$ cat src/rtl/mem_arbiter.sv
// Arbitrates the shared single-port memory between the fetch (IF) and load/store (LS) units.
// Defining ARB_RR_EN selects round-robin arbitration; otherwise LS has fixed priority with an IF starvation guard.
module mem_arbiter #(
    parameter int ADDR_W   = 64,
    parameter int DATA_W   = 64,
    parameter int MEM_LAT  = 1,
    parameter int MAX_WAIT = 4
) (
    input  logic                  clk,
    input  logic                  rst,
    input  logic                  if_req,
    input  logic [ADDR_W-1:0]     if_addr,
    output logic                  if_gnt,
    output logic                  if_rvalid,
    output logic [DATA_W-1:0]     if_rdata,
    input  logic                  ls_req,
    input  logic                  ls_we,
    input  logic [ADDR_W-1:0]     ls_addr,
    input  logic [DATA_W-1:0]     ls_wdata,
    input  logic [DATA_W/8-1:0]   ls_wmask,
    output logic                  ls_gnt,
    output logic                  ls_rvalid,
    output logic [DATA_W-1:0]     ls_rdata,
    output logic                  mem_en,
    output logic                  mem_we,
    output logic [ADDR_W-1:0]     mem_addr,
    output logic [DATA_W-1:0]     mem_wdata,
    output logic [DATA_W/8-1:0]   mem_wmask,
    input  logic [DATA_W-1:0]     mem_rdata,
    output logic                  busy
);

    if (MEM_LAT < 1 || MEM_LAT > 15) begin : g_bad_lat
        $error("mem_arbiter: MEM_LAT must be within 1..15");
    end
    if (MAX_WAIT < 1 || MAX_WAIT > 15) begin : g_bad_wait
        $error("mem_arbiter: MAX_WAIT must be within 1..15");
    end

    typedef enum logic {S_IDLE, S_WAIT} state_t;

    localparam logic [3:0] LAT_M1 = 4'(MEM_LAT - 1);

    state_t     state;
    logic [3:0] cnt;
    logic       owner_ls;
    logic       we_q;
    logic       slot;
    logic       resp;
    logic       if_win;
    logic       ls_win;

`ifdef ARB_RR_EN
    logic       rr_ptr;     // 0: IF has priority on the next conflict, 1: LS
`else
    localparam logic [3:0] WAIT_MAX = 4'(MAX_WAIT);
    logic [3:0] starve;
`endif

    always_comb begin
        slot = rst && ((state == S_IDLE) || (cnt == 4'd0));
`ifdef ARB_RR_EN
        if (if_req && ls_req) begin
            ls_win = rr_ptr;
            if_win = !rr_ptr;
        end else begin
            ls_win = ls_req;
            if_win = if_req;
        end
`else
        if_win = if_req && (!ls_req || (starve == WAIT_MAX));
        ls_win = ls_req && !if_win;
`endif
    end

    assign if_gnt    = slot && if_win;
    assign ls_gnt    = slot && ls_win;
    assign mem_en    = if_gnt || ls_gnt;
    assign mem_we    = ls_gnt && ls_we;
    assign mem_addr  = ls_gnt ? ls_addr : (if_gnt ? if_addr : '0);
    assign mem_wdata = ls_gnt ? ls_wdata : '0;
    assign mem_wmask = ls_gnt ? ls_wmask : '0;

    // The response cycle coincides with the next issue slot, so back-to-back accesses overlap here.
    assign resp      = rst && (state == S_WAIT) && (cnt == 4'd0);
    assign if_rvalid = resp && !owner_ls;
    assign ls_rvalid = resp && owner_ls;
    assign if_rdata  = if_rvalid ? mem_rdata : '0;
    assign ls_rdata  = (ls_rvalid && !we_q) ? mem_rdata : '0;
    assign busy      = (state == S_WAIT);

    always_ff @(posedge clk or negedge rst) begin
        if (!rst) begin
            state    <= S_IDLE;
            cnt      <= 4'd0;
            owner_ls <= 1'b0;
            we_q     <= 1'b0;
`ifdef ARB_RR_EN
            rr_ptr   <= 1'b0;
`else
            starve   <= 4'd0;
`endif
        end else if (slot) begin
            if (mem_en) begin
                state    <= S_WAIT;
                cnt      <= LAT_M1;
                owner_ls <= ls_gnt;
                we_q     <= mem_we;
`ifdef ARB_RR_EN
                rr_ptr   <= if_gnt;
`endif
            end else begin
                state <= S_IDLE;
            end
`ifndef ARB_RR_EN
            if (!if_req || if_gnt) begin
                starve <= 4'd0;
            end else if (starve != WAIT_MAX) begin
                starve <= starve + 4'd1;
            end
`endif
        end else begin
            cnt <= cnt - 4'd1;
        end
    end

endmodule

$ cat config.mk
export PLATFORM = asap7
export DESIGN_NAME = mem_arbiter
export DESIGN_NICKNAME = d
export VERILOG_FILES = /design/src/rtl/mem_arbiter.sv
export SDC_FILE = /design/constraint.sdc
export NUM_CORES = 1
export LEC_CHECK = 0
export ABC_AREA = 1
export BUFFER_PORTS_ARGS = -buffer_cell BUFx4_ASAP7_75t_R
export CORE_AREA = 1.5 1.5 17 17.2
export CORNER = BC
export DETAILED_ROUTE_END_ITERATION = 6
export DIE_AREA = 0 0 18.5 18.7
export PLACE_DENSITY_LB_ADDON = 0.3
export SKIP_CTS_REPAIR_TIMING = 1
export SLEW_MARGIN = 10
export SYNTH_ARGS = -nofsm -noshare
export SYNTH_HDL_FRONTEND = slang
export SYNTH_SLANG_ARGS = --single-unit
$ cat constraint.sdc
# times in ps, capacitances in fF
create_clock -name clk -period 260 [get_ports clk]
set_input_delay 26 -clock clk [delete_from_list [all_inputs] [get_ports clk]]
set_output_delay 26 -clock clk [all_outputs]
set_load 2 [all_outputs]
==> Flow_metrics.wiki, run 1 <==
{| class="wikitable"
! Metric !! Value
|-
| Final hold viol count || 0
|-
| M3 Routed Length || 1320 µm
|-
| Xor/xnor share of the synthesized area || 0.286%
|-
| Post-place instance area || 113 µm²
|-
| Count leader, synth || INVx1_ASAP7_75t_R
|-
| Wire length of the first global-routing pass || 4160 µm
|-
| Core footprint || 238 µm²
|-
| CTS Buffer Depth || 2
|-
| Number of max-cap violations || 0
|-
| Wire length on M2 || 968 µm
|-
| CP cell instances || NAND2x2 -> NOR2x2 -> NAND2x2 -> BUFx3 -> OR4x2 -> BUFx12f -> NOR3x1 -> BUFx4
|-
| Area added between synthesis and finish || 137%
|-
| Number of antenna cells inserted || 0
|-
| Worst reg-to-reg path cell count || 10
|-
| Slew at the pin with the worst max-slew slack || 74.3 ps
|-
| Die H || 18.7 µm
|-
| Reg-to-Reg Start || cnt[1]
|-
| Clock transition at the register clock pins on the worst setup and hold paths after CTS || 12 ps
|-
| Failing checks || negative setup slack
|-
| FFs w/ async S/R, synth || 100%
|-
| Finish-stage setup viols || 134
|-
| Pins Over Slew Limit || 0
|-
| Switching share of total power || 47.1%
|-
| Share of final-layout standard cells stronger than drive strength 1 || 59.9%
|-
| Critical Setup Path Class || reg -> out
|-
| Clock power share || 3.4%
|-
| Floorplan die width || 18.5 µm
|-
| Path type of the worst min-delay path || in -> async
|-
| M4 wire length || 515 µm
|-
| Top cell types by occurrence after synthesis || INVx1_ASAP7_75t_R, AND3x1_ASAP7_75t_R, NOR2x1_ASAP7_75t_R
|-
| Proportion of power drawn by combinational gates || 88.8%
|-
| Crit Reg-Reg Endpoint || busy
|-
| Required time of the worst setup path || 234 ps
|-
| Startpoint kind of the worst setup timing path || register
|-
| Initial core utilization || 23.6%
|-
| HPWL after detailed placement || 2680 µm
|-
| Simple-gate share of the synthesized area || 45.6%
|-
| Pwr/cell area || 12100 nW/µm²
|-
| Routed wire per std cell || 2.52 µm
|-
| Clock Skews || 1.17 ps
|-
| Count of pins on the block boundary || 540
|-
| H-tree depth || 1
|-
| Max stage delay cell, worst path || DFFASRHQNx1_ASAP7_75t_R
|-
| Clock insertion delay at the later pin of the skew report || 36 ps
|-
| Final Instance Area || 133 µm²
|-
| Relative max-transition margin || 76.8%
|-
| Number of standard-cell rows in the floorplan || 57
|-
| Number of routed nets with antenna violations || 0
|-
| Total internal power || 0.849 mW
|-
| Period Utilization, post-route || 107%
|-
| CTS tree || done
|-
| Peak supply drop || 4240 µV
|-
| Part of the Yosys area used for sequential elements || 7.44%
|-
| Total CTS buffers || 3
|-
| Worst EP arrival || 251 ps
|-
| Total number of yosys warnings || 1
|-
| Crit path max-delay family || simple AND/OR/NAND/NOR gates
|-
| Buffers added on ports || 539
|-
| Vias per std cell || 5.86
|-
| Most used DFF post-synth || DFFASRHQNx1_ASAP7_75t_R
|-
| Psw || 0.756 mW
|-
| Worst Path Buf+Inv || 3
|-
| Share of Yosys cell area claimed by the top area cell type || 19.2%
|-
| Least setup slack across all paths after layout || -17.4 ps
|-
| Congestion Overflow GR || 0
|-
| Crit path time final || 277 ps
|-
| Crit. path cell count || 8
|-
| Library cell occupying the most area in the post-synthesis netlist || NOR3x1_ASAP7_75t_R
|-
| Type of destination of the critical path || output pin
|-
| Most common cell on crit path || NAND2x2_ASAP7_75t_R
|-
| Unrepaired setup endpoints after global routing || yes
|-
| Number of global-route vias before repair || 6747
|-
| Count of mapped cells out of synthesis || 588
|-
| Pin count of the biggest net entering global routing || 82
|-
| Mapped cell area || 56.0 µm²
|-
| Total detailed-routing wirelength || 3250 µm
|-
| Sequential power share || 7.8%
|-
| Maximum cell stage delay along the critical path || 49 ps
|-
| Initial detailed-routing violation count || 76
|-
| Placement Setup Slack || 5.99 ps
|-
| Global placement routability congestion || 0.600
|-
| DRC violations left || 0
|-
| Total via count after detailed routing || 7545
|-
| Leakage || 103 nW
|-
| Outcome || finished, violations left
|-
| Total iterations of the first detailed-routing run || 3
|-
| Highest achievable clock rate || 3610 MHz
|-
| Number of sinks handled by clock tree synthesis || 11
|-
| Adder-cell share of the synthesized area || 0%
|-
| Cell at the root of the clock tree || BUFx4_ASAP7_75t_R
|-
| Register bit total from synthesis || 11
|-
| Global-route usage over all layers || 9.66%
|-
| Number of distinct library cells after synthesis || 23
|-
| Most area-consuming cells after synthesis || NOR3x1_ASAP7_75t_R, OAI22x1_ASAP7_75t_R, INVx1_ASAP7_75t_R
|-
| Crit Path Max Fanout || 23
|-
| Register-to-register setup slack || 26 ps
|-
| Area of the die || 346 µm²
|-
| Syn_area_per_cell || 0.0953 µm²
|-
| Number of nets at the end of the flow || 1444
|-
| Dominant combinational cell family by area after synthesis || simple AND/OR/NAND/NOR gates
|-
| Synthesized-area fraction occupied by ao, oa, aoi and oai cells || 20.7%
|}
worst register-to-register path, stage by stage (launching register included):
cell and delay, ps:
DFFASRHQNx1_ASAP7_75t_R 49, NAND2x2_ASAP7_75t_R 18, NOR2x2_ASAP7_75t_R 12, NAND2x2_ASAP7_75t_R 12
AOI21x1_ASAP7_75t_R 11, BUFx6f_ASAP7_75t_R 18, BUFx3_ASAP7_75t_R 20, BUFx6f_ASAP7_75t_R 15
BUFx3_ASAP7_75t_R 19, NAND3x1_ASAP7_75t_R 26, AND2x2_ASAP7_75t_R 20
sequential cells by signal (all words and copies together) (netlist names):
| name | count |
|---|---|
| busy | 1 |
| owner_ls | 1 |
| starve | 4 |
| cnt | 4 |
| we_q | 1 |
kinds of logic (layout without fill, tap and decap cells):
logic type / Yosys count / in the layout
simple gates: 231 / 232
xor+xnor: 1 / 1
buf+inv: 260 / 835
compound gates: 84 / 84
flops: 11 / 11
other cells: 1 / 11
worst max path at each step:
stage          startpoint      endpoint  slack [ps]
2_1_floorplan      cnt[0]  mem_addr[10]          42
3_3_place_gp       cnt[1]  mem_wdata[8]           8
3_5_place_dp       cnt[1]  mem_addr[31]           6
4_1_cts            cnt[1]  mem_addr[31]         -34
5_1_grt            cnt[0]  ls_rdata[49]         -20
6_report           cnt[0]  ls_rdata[50]         -17
power groups by stage:
stage                     Combinational, mW  Clock (mW)  Sequential [mW]
after CTS                              1.09      0.0548            0.127
after global routing                   1.47      0.0574            0.127
final                                  1.43      0.0540            0.126
after detailed placement               1.09           0            0.128
after floorplan                       0.662           0            0.127
after global placement                 1.09           0            0.127
per-layer routing:
metal	vias to the layer above	track usage (%)	share of wire (%)
M2	3579	16.9	30
M3	685	15.7	41
M6	0	0	0
M7	-	0	0
M5	0	7.68	14
M4	346	8.34	16
M1	2935	-	-
layout by cell type (no fill, tap or decap), types with 5 or more instances in the layout:
cell type / instances
NOR3x1_ASAP7_75t_R: 43
BUFx3_ASAP7_75t_R: 29
NOR2x1_ASAP7_75t_R: 38
NOR3x2_ASAP7_75t_R: 24
TIEHIx1_ASAP7_75t_R: 11
AND3x1_ASAP7_75t_R: 73
BUFx4_ASAP7_75t_R: 397
BUFx4f_ASAP7_75t_R: 90
NAND2x1_ASAP7_75t_R: 6
INVx1_ASAP7_75t_R: 205
BUFx16f_ASAP7_75t_R: 6
OAI21x1_ASAP7_75t_R: 11
AOI21x1_ASAP7_75t_R: 5
BUFx12f_ASAP7_75t_R: 19
OAI22x1_ASAP7_75t_R: 64
NOR2x2_ASAP7_75t_R: 33
DFFASRHQNx1_ASAP7_75t_R: 11
BUFx6f_ASAP7_75t_R: 81
area by class of cell:
type / instances / area [µm²]
inverters: 209 / 9.23
fillers: 1135 / 105
well taps: 114 / 3.32
multi-input cells: 317 / 42.6
clock buffers: 4 / 0.379
repair buffers: 622 / 72.8
flip-flops and latches: 11 / 4.17
tie cells: 11 / 0.481
metrics by stage:
stage	hold slack [ps]	TNS [ps]	std cells	utilization [%]	total power, mW
finish	2.79	-824	1288	56.0	1.61
global route	3.66	-2017	1288	56.0	1.66
CTS	3.78	-3299	1231	47.6	1.27
detailed placement	38.1	0	1227	47.4	1.22
global placement	38.0	0	1227	47.4	1.22
floorplan	9.10	0	598	-	0.789
Power figures use the tool's default switching activity.
==> run 2: changes to the inputs <==
- SKIP_LAST_GASP: default -> 1
- TNS_END_PERCENT: default -> 1
==> Flow_metrics.wiki, run 2 (synthesized netlist as in run 1, its figures left out) <==
{| class="wikitable"
! Metric !! Value
|-
| Final hold viol count || 0 (unchanged)
|-
| Clock insertion delay at the later pin of the skew report || 36 ps (about the same)
|-
| CTS Buffer Depth || 2 (unchanged)
|-
| Total iterations of the first detailed-routing run || 4 (+1)
|-
| Total via count after detailed routing || 7244 (-4.0%)
|-
| Leakage || 83.8 nW (-19%)
|-
| Crit path max-delay family || simple AND/OR/NAND/NOR gates
|-
| HPWL after detailed placement || 2680 µm (unchanged)
|-
| Failing checks || negative setup slack
|-
| Worst reg-to-reg path cell count || 8 (-2)
|-
| Instance count after placement with tap cells included || 1227 (unchanged)
|-
| Total area of multi-input combinational cells || 37.8 µm² (-11%)
|-
| Relative max-transition margin || 76.7% (-0.095 points)
|-
| Most used cells in the layout excluding fill and tap cells || BUFx4_ASAP7_75t_R, INVx1_ASAP7_75t_R, AND3x1_ASAP7_75t_R
|-
| Wire length of the first global-routing pass || 4160 µm (unchanged)
|-
| Slew at the pin with the worst max-slew slack || 74.7 ps (+0.305 ps)
|-
| Path type of the worst min-delay path || in -> async
|-
| Max stage delay cell, worst path || DFFASRHQNx1_ASAP7_75t_R
|-
| Number of global-route vias before repair || 6747 (unchanged)
|-
| Share of final-layout standard cells stronger than drive strength 1 || 54.1% (-5.7 points)
|-
| Critical Setup Path Class || reg -> out
|-
| Non-Filler Instances || 1261 (-2.1%)
|-
| Initial detailed-routing violation count || 63 (-17%)
|-
| Pwr/cell area || 11600 nW/µm² (-4.2%)
|-
| Worst EP arrival || 250 ps (-2 ps)
|-
| Crit. path cell count || 9 (+1)
|-
| Crit Path Max Fanout || 8 (-65%)
|-
| Initial core utilization || 23.6% (unchanged)
|-
| Maximum cell stage delay along the critical path || 49 ps (about the same)
|-
| Area of the die || 346 µm² (unchanged)
|-
| M3 Routed Length || 1170 µm (-12%)
|-
| Pins Over Slew Limit || 0 (unchanged)
|-
| Total detailed-routing wirelength || 3050 µm (-6.0%)
|-
| Number of routed nets with antenna violations || 0 (unchanged)
|-
| Routed wire per std cell || 2.42 µm (-4.0%)
|-
| Most common cell on crit path || NAND2x2_ASAP7_75t_R
|-
| DRC violations left || 0 (unchanged)
|-
| Wire length on M2 || 897 µm (-7.3%)
|-
| Pin count of the biggest net entering global routing || 82 (unchanged)
|-
| Global placement routability congestion || 0.600 (unchanged)
|-
| CTS tree || done
|-
| Core footprint || 238 µm² (unchanged)
|-
| Global-route usage over all layers || 9.66% (unchanged)
|-
| Worst Path Buf+Inv || 3 (unchanged)
|-
| Vias per std cell || 5.74 (-1.9%)
|-
| Clock transition at the register clock pins on the worst setup and hold paths after CTS || 12 ps (about the same)
|-
| Required time of the worst setup path || 234 ps (about the same)
|-
| Number of standard-cell rows in the floorplan || 57 (unchanged)
|-
| Crit path time final || 276 ps (-1.83 ps)
|-
| Number of nets at the end of the flow || 1417 (-1.9%)
|-
| Finish-stage setup viols || 206 (+54%)
|-
| Clock Skews || 1.16 ps (-0.0106 ps)
|-
| Least setup slack across all paths after layout || -15.6 ps (+1.83 ps)
|-
| CP cell instances || NAND2x2 -> NOR2x2 -> NAND2x2 -> AOI21x1 -> NAND2x2 -> BUFx6f -> BUFx12f -> OAI22x1 -> BUFx4f
|-
| Number of max-cap violations || 0 (unchanged)
|-
| Congestion Overflow GR || 0 (unchanged)
|-
| Floorplan die width || 18.5 µm (unchanged)
|-
| Number of sinks handled by clock tree synthesis || 11 (unchanged)
|-
| Period Utilization, post-route || 106% (-0.70 points)
|-
| Outcome || finished, violations left
|-
| Fill cells || 1249 (+10%)
|-
| Registers with the highest flip-flop counts || cnt (4), starve (4)
|-
| Most common cell after layout, fill and taps aside || BUFx4_ASAP7_75t_R
|-
| Startpoint kind of the worst setup timing path || register
|-
| Highest achievable clock rate || 3630 MHz (+0.66%)
|-
| Area added between synthesis and finish || 113%
|-
| Die H || 18.7 µm (unchanged)
|-
| Sum Neg Setup Slack || -1391 ps (-566 ps)
|-
| Area used by sequential logic in the layout || 4.17 µm² (unchanged)
|-
| M4 wire length || 524 µm (+1.7%)
|-
| Type of destination of the critical path || output pin
|-
| H-tree depth || 1 (unchanged)
|-
| Number of antenna cells inserted || 0 (unchanged)
|-
| Peak supply drop || 3100 µV (-27%)
|-
| Unrepaired setup endpoints after global routing || yes
|-
| Total CTS buffers || 3 (unchanged)
|-
| Count of pins on the block boundary || 540 (unchanged)
|-
| Buffers added on ports || 539 (unchanged)
|-
| Cell at the root of the clock tree || BUFx4_ASAP7_75t_R
|}
==> run 2: cell types whose count changed in the layout (fill, tap and decap cells not counted), sizes merged <==
cell	before	now
BUF	626	599
==> run 2: path summary, 6_finish.rpt <==
| kind | endpoint | start | slack (ps) |
|---|---|---|---|
| max | mem_addr[15] | cnt[1] | -16 |
| min reg2reg | cnt[2] | cnt[2] | 40 |
| min in group clk | starve[1] | if_req | 8 |
| max in group asynchronous | cnt[3] | rst | 244 |
| min | starve[1] | rst | 3 |
| max reg2reg | busy | cnt[1] | 26 |
==> run 2: where the power goes <==
part | leakage (nW) | switching [mW] | internal, mW
clock | 0.272 | 0.0216 | 0.0324
combinational | 82.3 | 0.602 | 0.598
sequential | 1.25 | 0.0284 | 0.0971
==> run 2: cell type report <==
class | instances | share of cell area [%]
sequential | 11 | 3.50
tie | 11 | 0.403
tap | 114 | 2.79
timing repair buffer | 595 | 53.6
clock buffer | 4 | 0.318
multi-input combinational | 317 | 31.7
inverter | 209 | 7.69
==> run 2: stage by stage <==
| step | power, mW | hold WS [ps] | utilization (%) | worst slack, ps | instance area (µm²) |
|---|---|---|---|---|---|
| 6_report | 1.38 | 2.80 | 50.2 | -15.6 | 119 |
| 5_1_grt | 1.43 | 3.24 | 50.2 | -22.7 | 119 |
| 4_1_cts | 1.27 | 3.78 | 47.6 | -33.8 | 113 |
| 3_5_place_dp | 1.22 | 38.1 | 47.4 | 5.99 | 113 |
| 3_3_place_gp | 1.22 | 38.0 | 47.4 | 7.65 | 113 |
| 2_1_floorplan | 0.789 | 9.10 | - | 42.3 | 56.5 |
==> run 2: per-layer routing <==
metal  track usage (%)  share of wire, %  up-vias
M1                   -                 -     2904
M2                16.9                29     3327
M3                15.7                38      667
M4                8.34                17      344
M5                7.68                15        2
M6                   0                 0        0
M7                   0                 0        -
==> run 3: changes to the inputs <==
- clock period: 260 -> 297 ps (I/O delays scaled with it)
==> Flow_metrics.wiki, run 3 (synthesized netlist as in run 1, its figures left out) <==
{| class="wikitable"
! Metric !! Value
|-
| Overall power of the completed layout || 1.09 mW (-21%)
|-
| DRC violations left || 0 (unchanged)
|-
| Number of standard-cell rows in the floorplan || 57 (unchanged)
|-
| Total iterations of the first detailed-routing run || 2 (-2)
|-
| Least setup slack across all paths after layout || -2.92 ps (+12.6 ps)
|-
| Post-place instance area || 112 µm² (-0.80%)
|-
| Die H || 18.7 µm (unchanged)
|-
| Area added between synthesis and finish || 102%
|-
| Required time of the worst setup path || 267 ps (+33 ps)
|-
| Initial core utilization || 23.6% (unchanged)
|-
| Number of antenna cells inserted || 0 (unchanged)
|-
| Outcome || finished, violations left
|-
| HPWL after detailed placement || 2680 µm (about the same)
|-
| Number of sinks handled by clock tree synthesis || 11 (unchanged)
|-
| Floorplan die width || 18.5 µm (unchanged)
|-
| Routed wire per std cell || 2.42 µm (-0.16%)
|-
| Final Instance Area || 113 µm² (-5.3%)
|-
| Most used cells in the layout excluding fill and tap cells || BUFx4_ASAP7_75t_R, INVx1_ASAP7_75t_R, AND3x1_ASAP7_75t_R
|-
| Relative max-transition margin || 55.9% (-21 points)
|-
| Total via count after detailed routing || 7249 (+0.069%)
|-
| Vias per std cell || 5.88 (+2.4%)
|-
| Slew at the pin with the worst max-slew slack || 141 ps (+66.5 ps)
|-
| Most common cell after layout, fill and taps aside || BUFx4_ASAP7_75t_R
|-
| Initial detailed-routing violation count || 160 (+150%)
|-
| Buffers added on ports || 539 (unchanged)
|-
| CTS tree || done
|-
| Final cell utilization of the core || 47.5% (-2.6 points)
|-
| Total CTS buffers || 3 (unchanged)
|-
| Wire length of the first global-routing pass || 4220 µm (+1.6%)
|-
| Number of routed nets with antenna violations || 0 (unchanged)
|-
| Unrepaired setup endpoints after global routing || yes
|-
| CTS Buffer Depth || 2 (unchanged)
|-
| Clock Skews || 1.19 ps (+0.0250 ps)
|-
| Pwr/cell area || 9650 nW/µm² (-17%)
|-
| Total detailed-routing wirelength || 2980 µm (-2.5%)
|-
| Share of final-layout standard cells stronger than drive strength 1 || 52.6% (-1.5 points)
|-
| Peak supply drop || 3760 µV (+21%)
|-
| Leakage || 73.5 nW (-12%)
|-
| Number of max-cap violations || 0 (unchanged)
|-
| Crit path time final || 300 ps
|-
| Cell at the root of the clock tree || BUFx4_ASAP7_75t_R
|-
| Final hold viol count || 0 (unchanged)
|-
| Global placement routability congestion || 0.608 (+1.3%)
|-
| Critical Setup Path Class || reg -> out
|-
| Path type of the worst min-delay path || in -> async
|-
| Registers with the highest flip-flop counts || cnt (4), starve (4)
|-
| Type of destination of the critical path || output pin
|-
| Clock transition at the register clock pins on the worst setup and hold paths after CTS || 12 ps (about the same)
|-
| Pin count of the biggest net entering global routing || 74 (-9.8%)
|-
| Area of the die || 346 µm² (unchanged)
|-
| Clock insertion delay at the later pin of the skew report || 36 ps (about the same)
|-
| Congestion Overflow GR || 0 (unchanged)
|-
| Failing checks || negative setup slack
|-
| Count of pins on the block boundary || 540 (unchanged)
|-
| Number of global-route vias before repair || 6940 (+2.9%)
|-
| Highest achievable clock rate || 3330 MHz
|-
| Period Utilization, post-route || 101%
|-
| Crit Path Max Fanout || 39 (+31)
|-
| Number of nets at the end of the flow || 1388 (-2.0%)
|-
| Worst EP arrival || 270 ps (+21 ps)
|-
| Global-route usage over all layers || 9.74% (+0.077 points)
|-
| Finish-stage setup viols || 24 (-88%)
|-
| Pins Over Slew Limit || 0 (unchanged)
|-
| Core footprint || 238 µm² (unchanged)
|-
| H-tree depth || 1 (unchanged)
|-
| Startpoint kind of the worst setup timing path || register
|}
-- run 3: path summary, 6_finish.rpt --
path	end	depth (start not counted)	slack (ps)	startpoint
worst max register to register	busy	7	83	cnt[1]
min in group clk	starve[1]	3	11	if_req
worst min-delay path	starve[1]	2	5	rst
max in group asynchronous	cnt[1]	2	278	rst
worst min register to register	cnt[2]	1	39	cnt[2]
worst max-delay path	mem_wdata[32]	8	-3	cnt[1]
-- run 3: per-layer routing --
layer	global-route usage, %	routed length (µm)	vias up
M1	-	-	2846
M2	17.4	889	3364
M3	16.2	1140	686
M4	8.17	515	351
M5	7.00	435	2
M6	0	0	0
M7	0	0	-
-- run 3: critical path, stage by stage, from the launching register on --
cell and delay, ps:
DFFASRHQNx1_ASAP7_75t_R 54, NAND2x2_ASAP7_75t_R 21, NOR2x2_ASAP7_75t_R 15, NAND2x2_ASAP7_75t_R 13, AOI21x1_ASAP7_75t_R 19, BUFx6f_ASAP7_75t_R 24, BUFx6f_ASAP7_75t_R 25, AND3x1_ASAP7_75t_R 22
BUFx4_ASAP7_75t_R 20
-- run 3: through the flow --
step / worst slack, ps / instances / hold WS (ps) / TNS [ps]
3_3_place_gp: 43.4 / 1220 / 38.0 / 0
5_1_grt: -3.85 / 1232 / 4.99 / -71.1
2_1_floorplan: 75.6 / 598 / 12.8 / 0
4_1_cts: -0.920 / 1224 / -6.25 / -0.929
3_5_place_dp: 39.4 / 1220 / 38.6 / 0
6_report: -2.92 / 1232 / 4.97 / -33.2
-- run 3: power by group --
part           leakage (nW)  switching [mW]  internal, mW
combinational          71.9           0.494         0.437
clock                 0.272          0.0195        0.0284
sequential             1.25          0.0265        0.0850
-- run 3: area by class of cell --
class                           count  area (µm²)
Clock buffer                        4       0.379
Fill cell                        1276         125
Inverter                          209        9.16
Multi-Input combinational cell    316        37.4
Sequential cell                    11        4.17
Tap cell                          114        3.32
Tie cell                           11       0.481
Timing Repair Buffer              567        58.1
